--- src/rtl/bus_periph_pkg.sv ---
// rtl/bus_periph_pkg.sv - shared register map constants for CPU bus responders
package bus_periph_pkg;

    typedef enum logic [1:0] {
        REG_DATA   = 2'd0,
        REG_STATUS = 2'd1,
        REG_CTRL   = 2'd2,
        REG_THRESH = 2'd3
    } reg_idx_e;

    localparam int ST_EMPTY     = 0;
    localparam int ST_FULL      = 1;
    localparam int ST_OVF       = 2;
    localparam int ST_UNF       = 3;
    localparam int ST_LEVEL_LSB = 16;
    localparam int ST_LEVEL_W   = 9;

    localparam int CTL_FLUSH    = 0;
    localparam int CTL_CLR_ERR  = 1;

    localparam int THRESH_W     = 9;

    // Read response state: idle, or holding data until the strobe drops
    typedef enum logic {
        RSP_IDLE = 1'b0,
        RSP_HOLD = 1'b1
    } rsp_state_e;

    function automatic logic [31:0] pack_status(
        input logic                  empty,
        input logic                  full,
        input logic                  ovf,
        input logic                  unf,
        input logic [ST_LEVEL_W-1:0] level
    );
        logic [31:0] s;
        s                            = '0;
        s[ST_EMPTY]                  = empty;
        s[ST_FULL]                   = full;
        s[ST_OVF]                    = ovf;
        s[ST_UNF]                    = unf;
        s[ST_LEVEL_LSB +: ST_LEVEL_W] = level;
        return s;
    endfunction

endpackage

--- src/rtl/bus_fifo_periph_if.sv ---
// rtl/bus_fifo_periph_if.sv - strobed CPU bus between initiator and responder
interface bus_fifo_periph_if #(
    parameter int ADDR_W = 7
);
    logic              i_stb;
    logic              i_we;
    logic [ADDR_W-1:0] i_addr;
    logic [31:0]       i_data;
    logic [31:0]       o_data;
    logic              o_data_ready;

    modport master (
        output i_stb, i_we, i_addr, i_data,
        input  o_data, o_data_ready
    );

    modport slave (
        input  i_stb, i_we, i_addr, i_data,
        output o_data, o_data_ready
    );
endinterface

--- src/rtl/bus_fifo_periph_fifo_mem.sv ---
// rtl/bus_fifo_periph_fifo_mem.sv - DEPTH x 32 storage, sync write, async read
module fifo_mem #(
    parameter int DEPTH = 16,
    parameter int PTR_W = $clog2(DEPTH)
) (
    input  logic             clk,
    input  logic             we,
    input  logic [PTR_W-1:0] waddr,
    input  logic [31:0]      wdata,
    input  logic [PTR_W-1:0] raddr,
    output logic [31:0]      rdata
);
    logic [31:0] mem [DEPTH];

    // Storage has no reset; only pointer-addressed words are ever read back
    always_ff @(posedge clk) begin
        if (we) begin
            mem[waddr] <= wdata;
        end
    end

    assign rdata = mem[raddr];
endmodule

--- src/rtl/bus_fifo_periph.sv ---
// rtl/bus_fifo_periph.sv - word FIFO bus responder; FIFO_IRQ_EN enables THRESH and o_irq
module bus_fifo_periph
    import bus_periph_pkg::*;
#(
    parameter int DEPTH  = 16,
    parameter int ADDR_W = 7
) (
    input  logic              i_clk,
    input  logic              i_rst,
    bus_fifo_periph_if.slave  bus,
    output logic              o_irq
);
    localparam int PTR_W = $clog2(DEPTH);
    localparam int LVL_W = PTR_W + 1;

    logic             stb_q;
    logic             start;
    logic             in_range;
    reg_idx_e         reg_sel;
    logic             wr_fire;
    logic             rd_req;
    logic             push;
    logic             pop;
    logic             ctl_wr;
    logic [PTR_W-1:0] wptr;
    logic [PTR_W-1:0] rptr;
    logic [LVL_W-1:0] level;
    logic             ovf;
    logic             unf;
    logic             empty;
    logic             full;
    logic [ST_LEVEL_W-1:0] level9;
    logic [31:0]      mem_rdata;
    logic [31:0]      thresh_rd;
    logic [31:0]      rd_word;
    rsp_state_e       state_q;
    rsp_state_e       state_d;
    logic             rsp_load;
    logic             rsp_clear;

    assign start    = bus.i_stb && !stb_q;
    assign in_range = (bus.i_addr[ADDR_W-1:4] == '0);
    assign reg_sel  = reg_idx_e'(bus.i_addr[3:2]);
    assign wr_fire  = start && bus.i_we && in_range;
    assign rd_req   = start && !bus.i_we;
    assign push     = wr_fire && (reg_sel == REG_DATA);
    assign pop      = rd_req && in_range && (reg_sel == REG_DATA);
    assign ctl_wr   = wr_fire && (reg_sel == REG_CTRL);
    assign empty    = (level == '0);
    assign full     = (level == LVL_W'(DEPTH));
    assign level9   = ST_LEVEL_W'(level);

    wire unused_addr = &{1'b0, bus.i_addr[1:0]};

    // Strobe history resets high so a strobe held through reset release is ignored
    always_ff @(posedge i_clk or posedge i_rst) begin
        if (i_rst) begin
            stb_q <= 1'b1;
        end else begin
            stb_q <= bus.i_stb;
        end
    end

    // Pointers, level and sticky error flags
    always_ff @(posedge i_clk or posedge i_rst) begin
        if (i_rst) begin
            wptr  <= '0;
            rptr  <= '0;
            level <= '0;
            ovf   <= 1'b0;
            unf   <= 1'b0;
        end else begin
            if (push) begin
                if (full) begin
                    ovf <= 1'b1;
                end else begin
                    wptr  <= wptr + PTR_W'(1);
                    level <= level + LVL_W'(1);
                end
            end
            if (pop) begin
                if (empty) begin
                    unf <= 1'b1;
                end else begin
                    rptr  <= rptr + PTR_W'(1);
                    level <= level - LVL_W'(1);
                end
            end
            if (ctl_wr) begin
                if (bus.i_data[CTL_FLUSH]) begin
                    wptr  <= '0;
                    rptr  <= '0;
                    level <= '0;
                end
                if (bus.i_data[CTL_CLR_ERR]) begin
                    ovf <= 1'b0;
                    unf <= 1'b0;
                end
            end
        end
    end

    fifo_mem #(
        .DEPTH (DEPTH),
        .PTR_W (PTR_W)
    ) u_mem (
        .clk   (i_clk),
        .we    (push && !full),
        .waddr (wptr),
        .wdata (bus.i_data),
        .raddr (rptr),
        .rdata (mem_rdata)
    );

`ifdef FIFO_IRQ_EN
    logic [THRESH_W-1:0] thresh_q;

    // Software threshold for the level interrupt
    always_ff @(posedge i_clk or posedge i_rst) begin
        if (i_rst) begin
            thresh_q <= THRESH_W'(DEPTH);
        end else if (wr_fire && (reg_sel == REG_THRESH)) begin
            thresh_q <= bus.i_data[THRESH_W-1:0];
        end
    end

    // Interrupt registered one cycle behind level/threshold; zero threshold disables it
    always_ff @(posedge i_clk or posedge i_rst) begin
        if (i_rst) begin
            o_irq <= 1'b0;
        end else begin
            o_irq <= (level9 >= thresh_q) && (thresh_q != '0);
        end
    end

    assign thresh_rd = 32'(thresh_q);
`else
    assign o_irq     = 1'b0;
    assign thresh_rd = '0;
`endif

    // Read mux; out-of-range and write-only registers read as zero
    always_comb begin
        rd_word = '0;
        if (in_range) begin
            case (reg_sel)
                REG_DATA:   rd_word = empty ? 32'h0 : mem_rdata;
                REG_STATUS: rd_word = pack_status(empty, full, ovf, unf, level9);
                REG_CTRL:   rd_word = '0;
                REG_THRESH: rd_word = thresh_rd;
                default:    rd_word = '0;
            endcase
        end
    end

    // Response state register
    always_ff @(posedge i_clk or posedge i_rst) begin
        if (i_rst) begin
            state_q <= RSP_IDLE;
        end else begin
            state_q <= state_d;
        end
    end

    // Capture read data on start, hold it until the strobe is seen low
    always_comb begin
        state_d   = state_q;
        rsp_load  = 1'b0;
        rsp_clear = 1'b0;
        case (state_q)
            RSP_IDLE: begin
                if (rd_req) begin
                    rsp_load = 1'b1;
                    state_d  = RSP_HOLD;
                end
            end
            RSP_HOLD: begin
                if (!bus.i_stb) begin
                    rsp_clear = 1'b1;
                    state_d   = RSP_IDLE;
                end
            end
            default: state_d = RSP_IDLE;
        endcase
    end

    // Registered read data and ready
    always_ff @(posedge i_clk or posedge i_rst) begin
        if (i_rst) begin
            bus.o_data       <= '0;
            bus.o_data_ready <= 1'b0;
        end else if (rsp_load) begin
            bus.o_data       <= rd_word;
            bus.o_data_ready <= 1'b1;
        end else if (rsp_clear) begin
            bus.o_data       <= '0;
            bus.o_data_ready <= 1'b0;
        end
    end
endmodule

--- src/flat_wrapper.sv ---
// flat-port wrapper written by rule: the top's interface ports become plain ports
module bus_fifo_periph_flat import bus_periph_pkg::*;
#(
    parameter int DEPTH  = 16,
    parameter int ADDR_W = 7
)
  (i_clk, i_rst, o_irq, bus_i_stb, bus_i_we, bus_i_addr, bus_i_data, bus_o_data, bus_o_data_ready);
  bus_fifo_periph_if #(.ADDR_W(ADDR_W)) bus_i ();
  input  logic i_clk;
  input  logic i_rst;
  output logic o_irq;
  input wire logic [$bits(bus_i.i_stb)-1:0] bus_i_stb;
  input wire logic [$bits(bus_i.i_we)-1:0] bus_i_we;
  input wire logic [$bits(bus_i.i_addr)-1:0] bus_i_addr;
  input wire logic [$bits(bus_i.i_data)-1:0] bus_i_data;
  output wire logic [$bits(bus_i.o_data)-1:0] bus_o_data;
  output wire logic [$bits(bus_i.o_data_ready)-1:0] bus_o_data_ready;
  assign bus_i.i_stb = bus_i_stb;
  assign bus_i.i_we = bus_i_we;
  assign bus_i.i_addr = bus_i_addr;
  assign bus_i.i_data = bus_i_data;
  assign bus_o_data = bus_i.o_data;
  assign bus_o_data_ready = bus_i.o_data_ready;
  bus_fifo_periph #(.DEPTH(DEPTH), .ADDR_W(ADDR_W)) u_core (.i_clk(i_clk), .i_rst(i_rst), .bus(bus_i), .o_irq(o_irq));
endmodule
--- config.mk ---
export PLATFORM = ihp-sg13g2
export DESIGN_NAME = bus_fifo_periph_flat
export DESIGN_NICKNAME = d
export VERILOG_FILES = /design/src/rtl/bus_periph_pkg.sv /design/src/rtl/bus_fifo_periph_if.sv /design/src/rtl/bus_fifo_periph_fifo_mem.sv /design/src/rtl/bus_fifo_periph.sv /design/src/flat_wrapper.sv
export SDC_FILE = /design/constraint.sdc
export NUM_CORES = 1
export LEC_CHECK = 0
export BUFFER_PORTS_ARGS = -buffer_cell sg13g2_buf_2
export CORE_MARGIN = 24
export CORE_UTILIZATION = 47
export CTS_CLUSTER_SIZE = 4
export DETAILED_ROUTE_END_ITERATION = 8
export PLACE_DENSITY = 0.61
export SETUP_SLACK_MARGIN = 0.3
export SLEW_MARGIN = 30
export SYNTH_ARGS = -nofsm -noshare
export SYNTH_HDL_FRONTEND = slang
export SYNTH_SLANG_ARGS = --single-unit
--- constraint.sdc ---
create_clock -name i_clk -period 1.5 [get_ports i_clk]
set_input_delay 0.15 -clock i_clk [delete_from_list [all_inputs] [get_ports i_clk]]
set_output_delay 0.15 -clock i_clk [all_outputs]
set_load 0.02 [all_outputs]
==> metrics.md, run 1 <==
| Metric | Value |
|---|---|
| Register area share after synthesis | 0.574 |
| Die outline area | 135000 um^2 |
| Top cell family by delay on the critical path | buffers and inverters |
| Number of synthesized register bits | 562 |
| Sum of Metal3 wire segment lengths after detailed routing | 42100 um |
| Max_slew headroom | 0.906 |
| Complex-gate fraction of the synthesized area | 0.0271 |
| Crit path top cell by count | sg13g2_buf_2 |
| Global route total overflow | 0 |
| Cell Area, Synth | 48000 um^2 |
| Leading register cell type out of synthesis | sg13g2_dfrbpq_1 |
| Via count | 16104 |
| Total number of yosys warnings | 1 |
| Ranking of synthesized cells by area | sg13g2_dfrbpq_1, sg13g2_mux2_1, sg13g2_mux4_1 |
| Number of placed instances, taps included | 2432 |
| Detailed router's first-iteration violation count | 578 |
| Share of cell area taken by muxes after synthesis | 0.306 |
| Number of diodes added for antenna fixing | 0 |
| Tightest Pin Transition | 0.235 ns |
| Min-Delay Path Class | primary input to flop |
| Sink Count | 562 |
| Leading post-synthesis cells by instance count | sg13g2_dfrbpq_1, sg13g2_mux2_1, sg13g2_mux4_1, sg13g2_buf_1, sg13g2_buf_8 |
| Clock transition time at the flip-flop clock pins of the worst setup and hold paths | 0.02 ns |
| Number of antenna violations at the first check in global routing | 0 |
| Count of inserted tapcells | 0 |
| Total of max-cap violations | 0 |
| Setup-violating endpoint count in the final report | 23 |
| Mean instance size in the synthesized netlist | 27.6 um^2 |
| PortBufs | 73 |
| Drt first pass iters | 5 |
| Worst-case vdd ir drop | 0.0150 V |
| Destination of the worst register-to-register timing path | u_core.wptr[2] |
| Die extent in x | 368 um |
| Leak | 2800 nW |
| Crit path buffers/inverters | 10 |
| Crit. path cell count | 15 |
| Switching share of power | 0.152 |
| Startpoint of the tightest hold check path | bus_i_we |
| Cell type with the largest total area after synthesis | sg13g2_dfrbpq_1 |
| Overall fraction of global-route tracks in use | 0.0882 |
| Area added between synthesis and finish | 38.6% |
| Overall power | 47.7 mW |
| Number of standard-cell rows in the floorplan | 83 |
| Outcome | finished with violations |
| Proportion of netlist area held by the largest area contributor | 0.574 |
| Post-layout nets | 2762 |
| Routed wirelength normalized by instance count | 34.2 um |
| I/O pins | 77 |
| Pins over their fanout limit | 1 |
| Post-route clock skew | 0.0137 ns |
| Maximum clock frequency | 0.644 GHz |
| Count of mapped cells out of synthesis | 1736 |
| Largest stage delay, worst path | 0.19 ns |
| Total count of max-transition violations in the final report | 0 |
| Placement-stage cell area | 54000 um^2 |
| Endpoint of the worst setup timing path | u_core.wptr[2] |
| Reg-to-Reg Start | u_core.stb_q |
| XOR/XNOR share of the synthesized area | 0.00272 |
| Routability congestion estimate from global placement | 0.473 |
| Post-synth cell types | 36 |
| Worst skew pair latency | 0.41 ns |
| Std-Cell Core Area | 100000 um^2 |
| Clock share of power | 0.551 |
| Filler Cell Count | 4132 |
| Basic-gate share of the synthesized area counting and, or, nand and nor cells | 0.0292 |
| Via/cell ratio | 5.90 |
| Routed length on Metal4 | 1290 um |
| Clk buf depth | 4 |
| Worst endpoint required time | 1.77 ns |
| DRC viols | 0 |
| CP Class | flop to flop |
| Initial core utilization | 0.479 |
| Final critical path time including I/O delays and setup | 1.55 ns |
| Wire length of the first global-routing pass | 138000 um |
| Cell-internal power | 40.4 mW |
| Data arrival time of the critical path | 1.82 ns |
| Antenna-violating nets left | 0 |
| Share of layout cells above drive strength 1 | 0.196 |
| DRT Metal2 WL | 50000 um |
| Total wire length after detailed routing | 93300 um |
| Highest-delay cell along the critical path | sg13g2_dfrbpq_2 |
| Vias in the first global route | 17744 |
| Power per cell area | 717 nW/um^2 |
| Library cell with the highest instance count after synthesis | sg13g2_dfrbpq_1 |
| Unrepaired setup endpoints after global routing | true |
| Logic gate share of total power | 0.017 |
| Net load switching power | 7.24 mW |
| List of cells traversed by the critical path | nand3_1, buf_4, nor2_2, buf_2, buf_2, buf_2, buf_2, buf_2, buf_2, buf_1, buf_1, buf_1, nand4_1, xnor2_1, nor2_1 |
| Worst-case reg-to-reg path depth | 15 |
| Post-route worst setup slack | -0.0521 ns |
| Sort of element at the start of the critical path | flop |
| Largest family of logic cells by synthesized area | multiplexers |
| Final cell count without fillers | 2731 |
| Final instance area | 66500 um^2 |
| Number of levels the H-tree was split into | 5 |
| Max Fanout on Critical Path | 3 |
| Part of the total power dissipated in sequential elements | 0.432 |
| Pin count of the biggest net entering global routing | 17 |
| Final-report hold violation count | 0 |
| Number of buffers created by CTS | 190 |
| Minimum setup slack among reg-to-reg paths | -0.05 ns |
| Launching element of the worst setup path | u_core.stb_q |
| Crit end category | flop |
| DP Wirelength | 65000 um |
| Failing checks | max-fanout violations, negative setup slack |
| Clock Root Buffer | sg13g2_buf_16 |
| Die H | 368 um |
| TritonCTS clock tree | done |
| Final worst-path cycle share | 1.03 |
## layout by cell type, fill, tap and decap left out, types with 12 or more instances in the layout
| cell | synthesis | layout |
|---|---|---|
| sg13g2_nand2_1 | 31 | 31 |
| sg13g2_buf_4 | 24 | 31 |
| sg13g2_buf_2 | 20 | 123 |
| sg13g2_dfrbpq_1 | 562 | 558 |
| sg13g2_mux2_1 | 544 | 543 |
| sg13g2_mux4_1 | 126 | 126 |
| sg13g2_buf_1 | 105 | 152 |
| sg13g2_nor2b_1 | 38 | 37 |
| sg13g2_buf_8 | 45 | 74 |
| sg13g2_tiehi | 1 | 512 |
| sg13g2_a21o_1 | 33 | 33 |
| sg13g2_nor2_1 | 16 | 12 |
| sg13g2_dlygate4sd3_1 | 0 | 28 |
| sg13g2_buf_16 | 12 | 281 |
| sg13g2_o21ai_1 | 41 | 41 |
| sg13g2_a21oi_1 | 41 | 41 |
## layer usage
| metal | part of all wire | vias to the layer above | track usage |
|---|---|---|---|
| Metal1 | - | 8404 | - |
| Metal2 | 0.54 | 7498 | 0.212 |
| Metal3 | 0.45 | 202 | 0.146 |
| Metal4 | 0.014 | 0 | 0.000216 |
| Metal5 | 0 | - | 0 |
## registers in the layout (all words and copies together) (netlist names)
signal                   flops
u_core.u_mem.mem           512
u_core.bus.o_data           32
u_core.level                 5
u_core.rptr                  4
u_core.wptr                  4
u_core.bus.o_data_ready      1
u_core.ovf                   1
u_core.state_q               1
u_core.stb_q                 1
u_core.unf                   1
## timing repair
action                                 CTS  global route
hold buffers                            28             0
pin swaps                               24            10
endpoints found under the hold margin   80             0
gates resized for setup                150            42
setup buffers                           59             8
setup endpoints to repair              554           558
## power groups by stage
stage          clock network [mW]  logic [mW]  registers (mW)
2_1_floorplan                   0       0.538            20.7
3_3_place_gp                    0       0.703            20.7
3_5_place_dp                    0       0.714            20.7
4_1_cts                      26.4       0.783            20.6
5_1_grt                      27.1       0.908            20.6
6_report                     26.3       0.820            20.6
## worst min path at each step
stage                               to  slack, ns  depth (start not counted)
2_1_floorplan               u_core.ovf       0.26                          2
3_3_place_gp   u_core.u_mem.mem[3][16]       0.31                          1
3_5_place_dp    u_core.u_mem.mem[5][1]       0.31                          1
4_1_cts          u_core.bus.o_data[15]      0.007                          2
5_1_grt          u_core.bus.o_data[15]      0.008                          2
6_report               u_core.level[2]       0.07                          3
## stage by stage
step,setup WS (ns),utilization,TNS [ns],hold slack [ns]
floorplan,0.216,-,0,0.262
global placement,-0.123,0.539,-12.21,0.308
detailed placement,-0.106,0.539,-7.84,0.309
CTS,0.113,0.660,0,0.00669
global route,-0.187,0.664,-14.74,0.00785
finish,-0.0521,0.664,-0.247,0.0688
## worst register-to-register path: cells and delay by family, from the launching register on
family,cells,stage delay (ns)
buffers and inverters,10,0.68
and+or+nand+nor,4,0.38
DFF,1,0.19
xor gates and xnor gates,1,0.15
## layout make-up
| cell class | count | area, um^2 | area share |
|---|---|---|---|
| clock buffers | 203 | 9210 | 0.138 |
| clock inverters | 1 | 7.26 | 0.000109 |
| inverters | 9 | 50.8 | 0.000764 |
| multi-input cells | 957 | 17600 | 0.264 |
| flip-flops and latches | 562 | 27500 | 0.414 |
| tie cells | 513 | 3720 | 0.0560 |
| repair buffers | 486 | 8410 | 0.126 |
## logic make-up (layout without fill, tap and decap cells)
family          Yosys count  count (layout)
mux                     670             670
flops                   562             562
buf+inv                 215             699
simple gates            151             151
compound gates          127             127
xor+xnor                  9               9
other cells               2             513
Power figures use the tool's default switching activity.
==> inputs of run 2 (changes only) <==
- CORE_MARGIN: 24 -> 25
- clock period: 1.5 -> 1.45 ns (I/O delays scaled with it)
==> run 2 against run 1 <==
  * The run still ends with max-fanout violations, negative setup slack unresolved
  * Total power rose by 3.4%
  * Largest cell class unchanged
  * Fmax rose by 2.8%
  * Combinational power rose by 4.3%
  * Critical path depth fell by 3
==> metrics.md, run 2 (synthesis gave the netlist of run 1 again) <==
| Metric | Value |
|---|---|
| Outcome | finished with violations |
| Failing checks | max-fanout violations, negative setup slack |
| Std-Cell Core Area | 101000 um^2 |
| Registers with the most flip-flops | u_core.u_mem.mem x512, u_core.bus.o_data x32, u_core.level x5 |
| Min-Delay Path Class | primary input to asynchronous set/reset pin |
| Worst-case reg-to-reg path depth | 12 |
| Clock Root Buffer | sg13g2_buf_16 |
| Net load switching power | 7.45 mW |
| Endpoint of the worst setup timing path | u_core.u_mem.mem[12][25] |
| Sum of Metal3 wire segment lengths after detailed routing | 42700 um |
| Global route total overflow | 0 |
| Count of inserted tapcells | 0 |
| Final worst-path cycle share | 1.04 |
| PortBufs | 73 |
| CP Class | flop to flop |
| Pins over their fanout limit | 1 |
| Routed wirelength normalized by instance count | 33.8 um |
| Max FFs per register | 512 |
| Number of antenna violations at the first check in global routing | 0 |
| Placement-stage cell area | 54000 um^2 |
| Total count of max-transition violations in the final report | 0 |
| Final-report hold violation count | 0 |
| Die extent in x | 370 um |
| Clk buf depth | 4 |
| Setup-violating endpoint count in the final report | 10 |
| Setup tns final | -0.253 ns |
| Overall power | 49.3 mW |
| Launching element of the worst setup path | u_core.stb_q |
| Cell-internal power | 41.8 mW |
| Reg-to-Reg Start | u_core.stb_q |
| Minimum setup slack among reg-to-reg paths | -0.06 ns |
| Worst endpoint required time | 1.73 ns |
| Leading cell types in the layout, fill and taps excluded | sg13g2_dfrbpq_1, sg13g2_mux2_1, sg13g2_tiehi |
| Number of placed instances, taps included | 2449 |
| Final critical path time including I/O delays and setup | 1.51 ns |
| Logic gate share of total power | 0.017 |
| Tightest Pin Transition | 0.266 ns |
| Clock transition time at the flip-flop clock pins of the worst setup and hold paths | 0.02 ns |
| TritonCTS clock tree | done |
| Vias in the first global route | 17940 |
| Sort of element at the start of the critical path | flop |
| Part of the total power dissipated in sequential elements | 0.432 |
| Worst-case vdd ir drop | 0.00993 V |
| Pin count of the biggest net entering global routing | 17 |
| Switching share of power | 0.151 |
| Crit path top cell by count | sg13g2_buf_4 |
| DRT Metal2 WL | 48500 um |
| Power per cell area | 746 nW/um^2 |
| DP Wirelength | 65300 um |
| Post-layout nets | 2767 |
| Overall fraction of global-route tracks in use | 0.0878 |
| Post-route clock skew | 0.0163 ns |
| Initial core utilization | 0.474 |
| Register with the highest flop count | u_core.u_mem.mem |
| Smallest hold slack | 0.0768 ns |
| Sink Count | 562 |
| Max Fanout on Critical Path | 8 |
| Maximum clock frequency | 0.662 GHz |
| Most common cell after layout, fill and taps aside | sg13g2_dfrbpq_1 |
| Routability congestion estimate from global placement | 0.481 |
| Unrepaired setup endpoints after global routing | true |
| Die outline area | 137000 um^2 |
| Antenna-violating nets left | 0 |
| List of cells traversed by the critical path | nand3_1, buf_4, buf_1, buf_4, nor2_2, buf_8, buf_1, nand4_1, buf_8, buf_4, buf_4, mux2_1 |
| Clock share of power | 0.551 |
| Number of diodes added for antenna fixing | 0 |
| Number of standard-cell rows in the floorplan | 84 |
| Highest-delay cell along the critical path | sg13g2_dfrbpq_1 |
| Crit end category | flop |
| Destination of the worst register-to-register timing path | u_core.u_mem.mem[12][25] |
| Final instance area | 66100 um^2 |
| Number of buffers created by CTS | 190 |
| Drt first pass iters | 4 |
| Routed length on Metal4 | 1440 um |
| Via count | 16064 |
| Largest stage delay, worst path | 0.17 ns |
| Area added between synthesis and finish | 37.7% |
| Total of max-cap violations | 0 |
| I/O pins | 77 |
| Share of layout cells above drive strength 1 | 0.193 |
| Filler Cell Count | 4282 |
| Die H | 370 um |
| Final cell count without fillers | 2736 |
| Post-route worst setup slack | -0.0599 ns |
| Data arrival time of the critical path | 1.79 ns |
| Leak | 2870 nW |
| Max_slew headroom | 0.894 |
| Detailed router's first-iteration violation count | 621 |
| Number of levels the H-tree was split into | 5 |
| Via/cell ratio | 5.87 |
| Total wire length after detailed routing | 92600 um |
| DRC viols | 0 |
| Wire length of the first global-routing pass | 138000 um |
| Worst skew pair latency | 0.41 ns |
==> run 2: cell count changes in the layout (fill, tap and decap cells not counted), moves of 2 or more <==
cell                  before  now
sg13g2_dfrbpq_1          558  560
sg13g2_buf_2             123  116
sg13g2_buf_1             152  162
sg13g2_dfrbpq_2            4    2
sg13g2_buf_16            281  260
sg13g2_buf_8              74   94
sg13g2_dlygate4sd3_1      28   31
==> run 2: how the worst min path moves through the flow <==
stage / endpoint / slack [ns] / cells past startpoint
after floorplan: u_core.stb_q / 0.26 / 2
after CTS: u_core.u_mem.mem[15][14] / -0.06 / 2
after detailed placement: u_core.u_mem.mem[13][31] / 0.31 / 1
after global routing: u_core.u_mem.mem[8][26] / 0.03 / 3
after global placement: u_core.bus.o_data_ready / 0.30 / 2
final: u_core.level[2] / 0.08 / 2
==> run 2: repair_timing <==
item	in CTS	in global routing
endpoints found under the hold margin	90	3
pin swaps	13	30
setup buffers	26	26
endpoints found under the setup margin	554	557
resized for setup	59	106
hold buffers	30	1
==> run 2: final cells by class <==
type / count / area [um^2] / area share
tie: 513 / 3720 / 0.0563
inverter: 9 / 50.8 / 0.000769
timing repair buffer: 491 / 7990 / 0.121
clock inverter: 1 / 7.26 / 0.000110
clock buffer: 203 / 9210 / 0.139
multi-input combinational: 957 / 17600 / 0.266
sequential: 562 / 27500 / 0.417
==> run 2: layer usage <==
metal,GRT usage,part of all wire
Metal2,0.203,0.52
Metal3,0.152,0.46
Metal4,0.000677,0.016
Metal5,0,0.00027
==> run 2: per-stage QoR <==
stage / utilization / setup WS, ns
final: 0.653 / -0.0599
after CTS: 0.637 / 0.0657
after global routing: 0.653 / -0.138
after global placement: 0.534 / -0.154
after floorplan: - / 0.171
after detailed placement: 0.534 / -0.162
==> run 2: worst max-delay path: cells and delay by family, from the launching register on <==
family        cells  cell delay, ns
buf+inv           8            0.75
flops             1            0.17
mux               1            0.13
simple gates      3            0.33
==> run 2: power groups by stage <==
stage                     logic (mW)  clock network [mW]  registers, mW
after floorplan                0.557                   0           21.4
after CTS                      0.813                27.3           21.3
after global routing           0.952                28.0           21.3
final                          0.855                27.2           21.3
after detailed placement       0.746                   0           21.4
after global placement         0.737                   0           21.4
==> inputs of run 3 (changes only) <==
- CELL_PAD_IN_SITES_DETAIL_PLACEMENT: unset -> 1
- CELL_PAD_IN_SITES_GLOBAL_PLACEMENT: unset -> 1
- PLACE_DENSITY: 0.61 -> 0.69
- RECOVER_POWER: unset -> 50
==> run 3 against run 2 <==
  * Fmax is 0.97% lower
  * Critical path type unchanged
  * Critical endpoint is now u_core.u_mem.mem[3][4]
  * Clock-buffer cell count did not move
  * The flow still finishes with violations (max-fanout violations, negative setup slack)
  * Utilization grew 1.2 points
==> metrics.md, run 3 (synthesis gave the netlist of run 1 again) <==
| Metric | Value |
|---|---|
| Outcome | finished with violations |
| Failing checks | max-fanout violations, negative setup slack |
| PortBufs | 73 |
| Total wire length after detailed routing | 111000 um |
| Post-route worst setup slack | -0.0747 ns |
| Highest-delay cell along the critical path | sg13g2_nor4_2 |
| Die H | 370 um |
| Number of diodes added for antenna fixing | 0 |
| Tightest Pin Transition | 0.387 ns |
| Share of layout cells above drive strength 1 | 0.206 |
| Post-route clock skew | 0.0245 ns |
| Drt first pass iters | 4 |
| Worst-case vdd ir drop | 0.0313 V |
| Power per cell area | 737 nW/um^2 |
| Data arrival time of the critical path | 1.81 ns |
| Registers with the most flip-flops | u_core.u_mem.mem x512, u_core.bus.o_data x32, u_core.level x5 |
| Final instance area | 67300 um^2 |
| Routability congestion estimate from global placement | 0.482 |
| DP Wirelength | 69200 um |
| Number of standard-cell rows in the floorplan | 84 |
| Number of buffers created by CTS | 190 |
| Top cell family by delay on the critical path | buffers and inverters |
| Clock Root Buffer | sg13g2_buf_16 |
| Max FFs per register | 512 |
| Via/cell ratio | 6.17 |
| Setup-violating endpoint count in the final report | 134 |
| WHS Path Cells | 3 |
| Filler Cell Count | 5066 |
| Final worst-path cycle share | 1.05 |
| Overall power | 49.7 mW |
| Pins over their fanout limit | 1 |
| Worst-case reg-to-reg path depth | 10 |
| Final critical path time including I/O delays and setup | 1.52 ns |
| DRC viols | 0 |
| Detailed router's first-iteration violation count | 865 |
| Pin count of the biggest net entering global routing | 17 |
| Register with the highest flop count | u_core.u_mem.mem |
| CP Class | flop to flop |
| Die outline area | 137000 um^2 |
| Dpl ws | -0.198 ns |
| I/O pins | 77 |
| Die extent in x | 370 um |
| List of cells traversed by the critical path | nor4_2, nand2_2, nand3_1, buf_4, buf_2, nand2b_1, buf_8, buf_8, buf_16, mux2_1 |
| Std-Cell Core Area | 101000 um^2 |
| Minimum setup slack among reg-to-reg paths | -0.07 ns |
| Destination of the worst register-to-register timing path | u_core.u_mem.mem[3][4] |
| Crit path top cell by count | sg13g2_buf_8 |
| Crit path buffers/inverters | 5 |
| Unrepaired setup endpoints after global routing | true |
| Sort of element at the start of the critical path | flop |
| Maximum clock frequency | 0.656 GHz |
| Largest stage delay, worst path | 0.21 ns |
| Number of levels the H-tree was split into | 5 |
| TritonCTS clock tree | done |
| Overall fraction of global-route tracks in use | 0.0996 |
| Final-report hold violation count | 0 |
| Leak | 2560 nW |
| Max_slew headroom | 0.846 |
| Worst endpoint required time | 1.74 ns |
| Smallest hold slack | 0.110 ns |
| Number of antenna violations at the first check in global routing | 0 |
| Min-Delay Path Class | primary input to flop |
| Worst skew pair latency | 0.41 ns |
| Via count | 17016 |
| Most common cell after layout, fill and taps aside | sg13g2_dfrbpq_1 |
| Routed wirelength normalized by instance count | 40.1 um |
| Max Fanout on Critical Path | 7 |
| Global route total overflow | 0 |
| Post-layout nets | 2791 |
| Total of max-cap violations | 0 |
| Clock transition time at the flip-flop clock pins of the worst setup and hold paths | 0.02 ns |
| Vias in the first global route | 18710 |
| Initial core utilization | 0.474 |
| Sink Count | 562 |
| Antenna-violating nets left | 0 |
| Hold-critical path endpoint | u_core.u_mem.mem[3][10] |
| Crit end category | flop |
| Reg-to-Reg Start | u_core.level[2] |
| Count of inserted tapcells | 0 |
| Startpoint of the tightest hold check path | bus_i_data[10] |
| Clk buf depth | 4 |
| Placement-stage cell area | 53800 um^2 |
| Leading cell types in the layout, fill and taps excluded | sg13g2_dfrbpq_1, sg13g2_mux2_1, sg13g2_tiehi |
| Wire length of the first global-routing pass | 154000 um |
| Total count of max-transition violations in the final report | 0 |
| Area added between synthesis and finish | 40.3% |
[run 3: changes by cell type in the layout (fill, tap and decap cells not counted), sizes merged]
| cell | previous run | this run |
|---|---|---|
| buf | 663 | 688 |
| dlygate4sd3 | 31 | 30 |
[run 3: cell type report]
class | instances | area (um^2) | share of cell area
multi-input combinational | 957 | 17700 | 0.262
timing repair buffer | 515 | 9150 | 0.136
clock inverter | 1 | 7.26 | 0.000108
sequential | 562 | 27500 | 0.409
tie | 513 | 3720 | 0.0553
clock buffer | 203 | 9210 | 0.137
inverter | 9 | 49.0 | 0.000728
[run 3: through the flow]
step	setup TNS, ns	std cells	util
floorplan	0	2247	-
global placement	-21.02	2416	0.531
detailed placement	-24.99	2416	0.531
CTS	0	2728	0.652
global route	-22.33	2760	0.665
finish	-2.78	2760	0.665
[run 3: worst max-delay path by stage]
| stage | from | end | slack (ns) | cells after the start |
|---|---|---|---|---|
| final | u_core.level[2] | u_core.u_mem.mem[3][4] | -0.07 | 10 |
| after detailed placement | bus_i_addr[4] | u_core.u_mem.mem[6][20] | -0.20 | 8 |
| after global routing | u_core.wptr[0] | u_core.u_mem.mem[5][31] | -0.16 | 8 |
| after global placement | bus_i_addr[4] | u_core.u_mem.mem[6][20] | -0.19 | 8 |
| after floorplan | bus_i_addr[4] | u_core.u_mem.mem[7][10] | 0.17 | 9 |
| after CTS | u_core.stb_q | u_core.u_mem.mem[14][5] | 0.05 | 10 |
[run 3: per-layer routing]
metal   GRT usage  wire [um]
Metal2      0.248      61700
Metal3      0.157      46300
Metal5          0          0
Metal4    0.00237       2600
[run 3: power by group]
part	internal (mW)	switching [mW]
combinational	0.382	0.596
clock	20.3	7.09
sequential	21.2	0.0784
total	41.9	7.76
[run 3: timing repair]
action                                 in CTS  in global routing
endpoints found under the hold margin      87                  2
setup buffers                              79                 31
pin swaps                                  22                 46
setup endpoints to repair                 557                559
hold buffers                               29                  1
resized for setup                         167                112
[run 3: worst min-delay path, cell delays in order]
cell	delay, ns
sg13g2_buf_2	0.06
sg13g2_buf_1	0.13
sg13g2_mux2_1	0.14
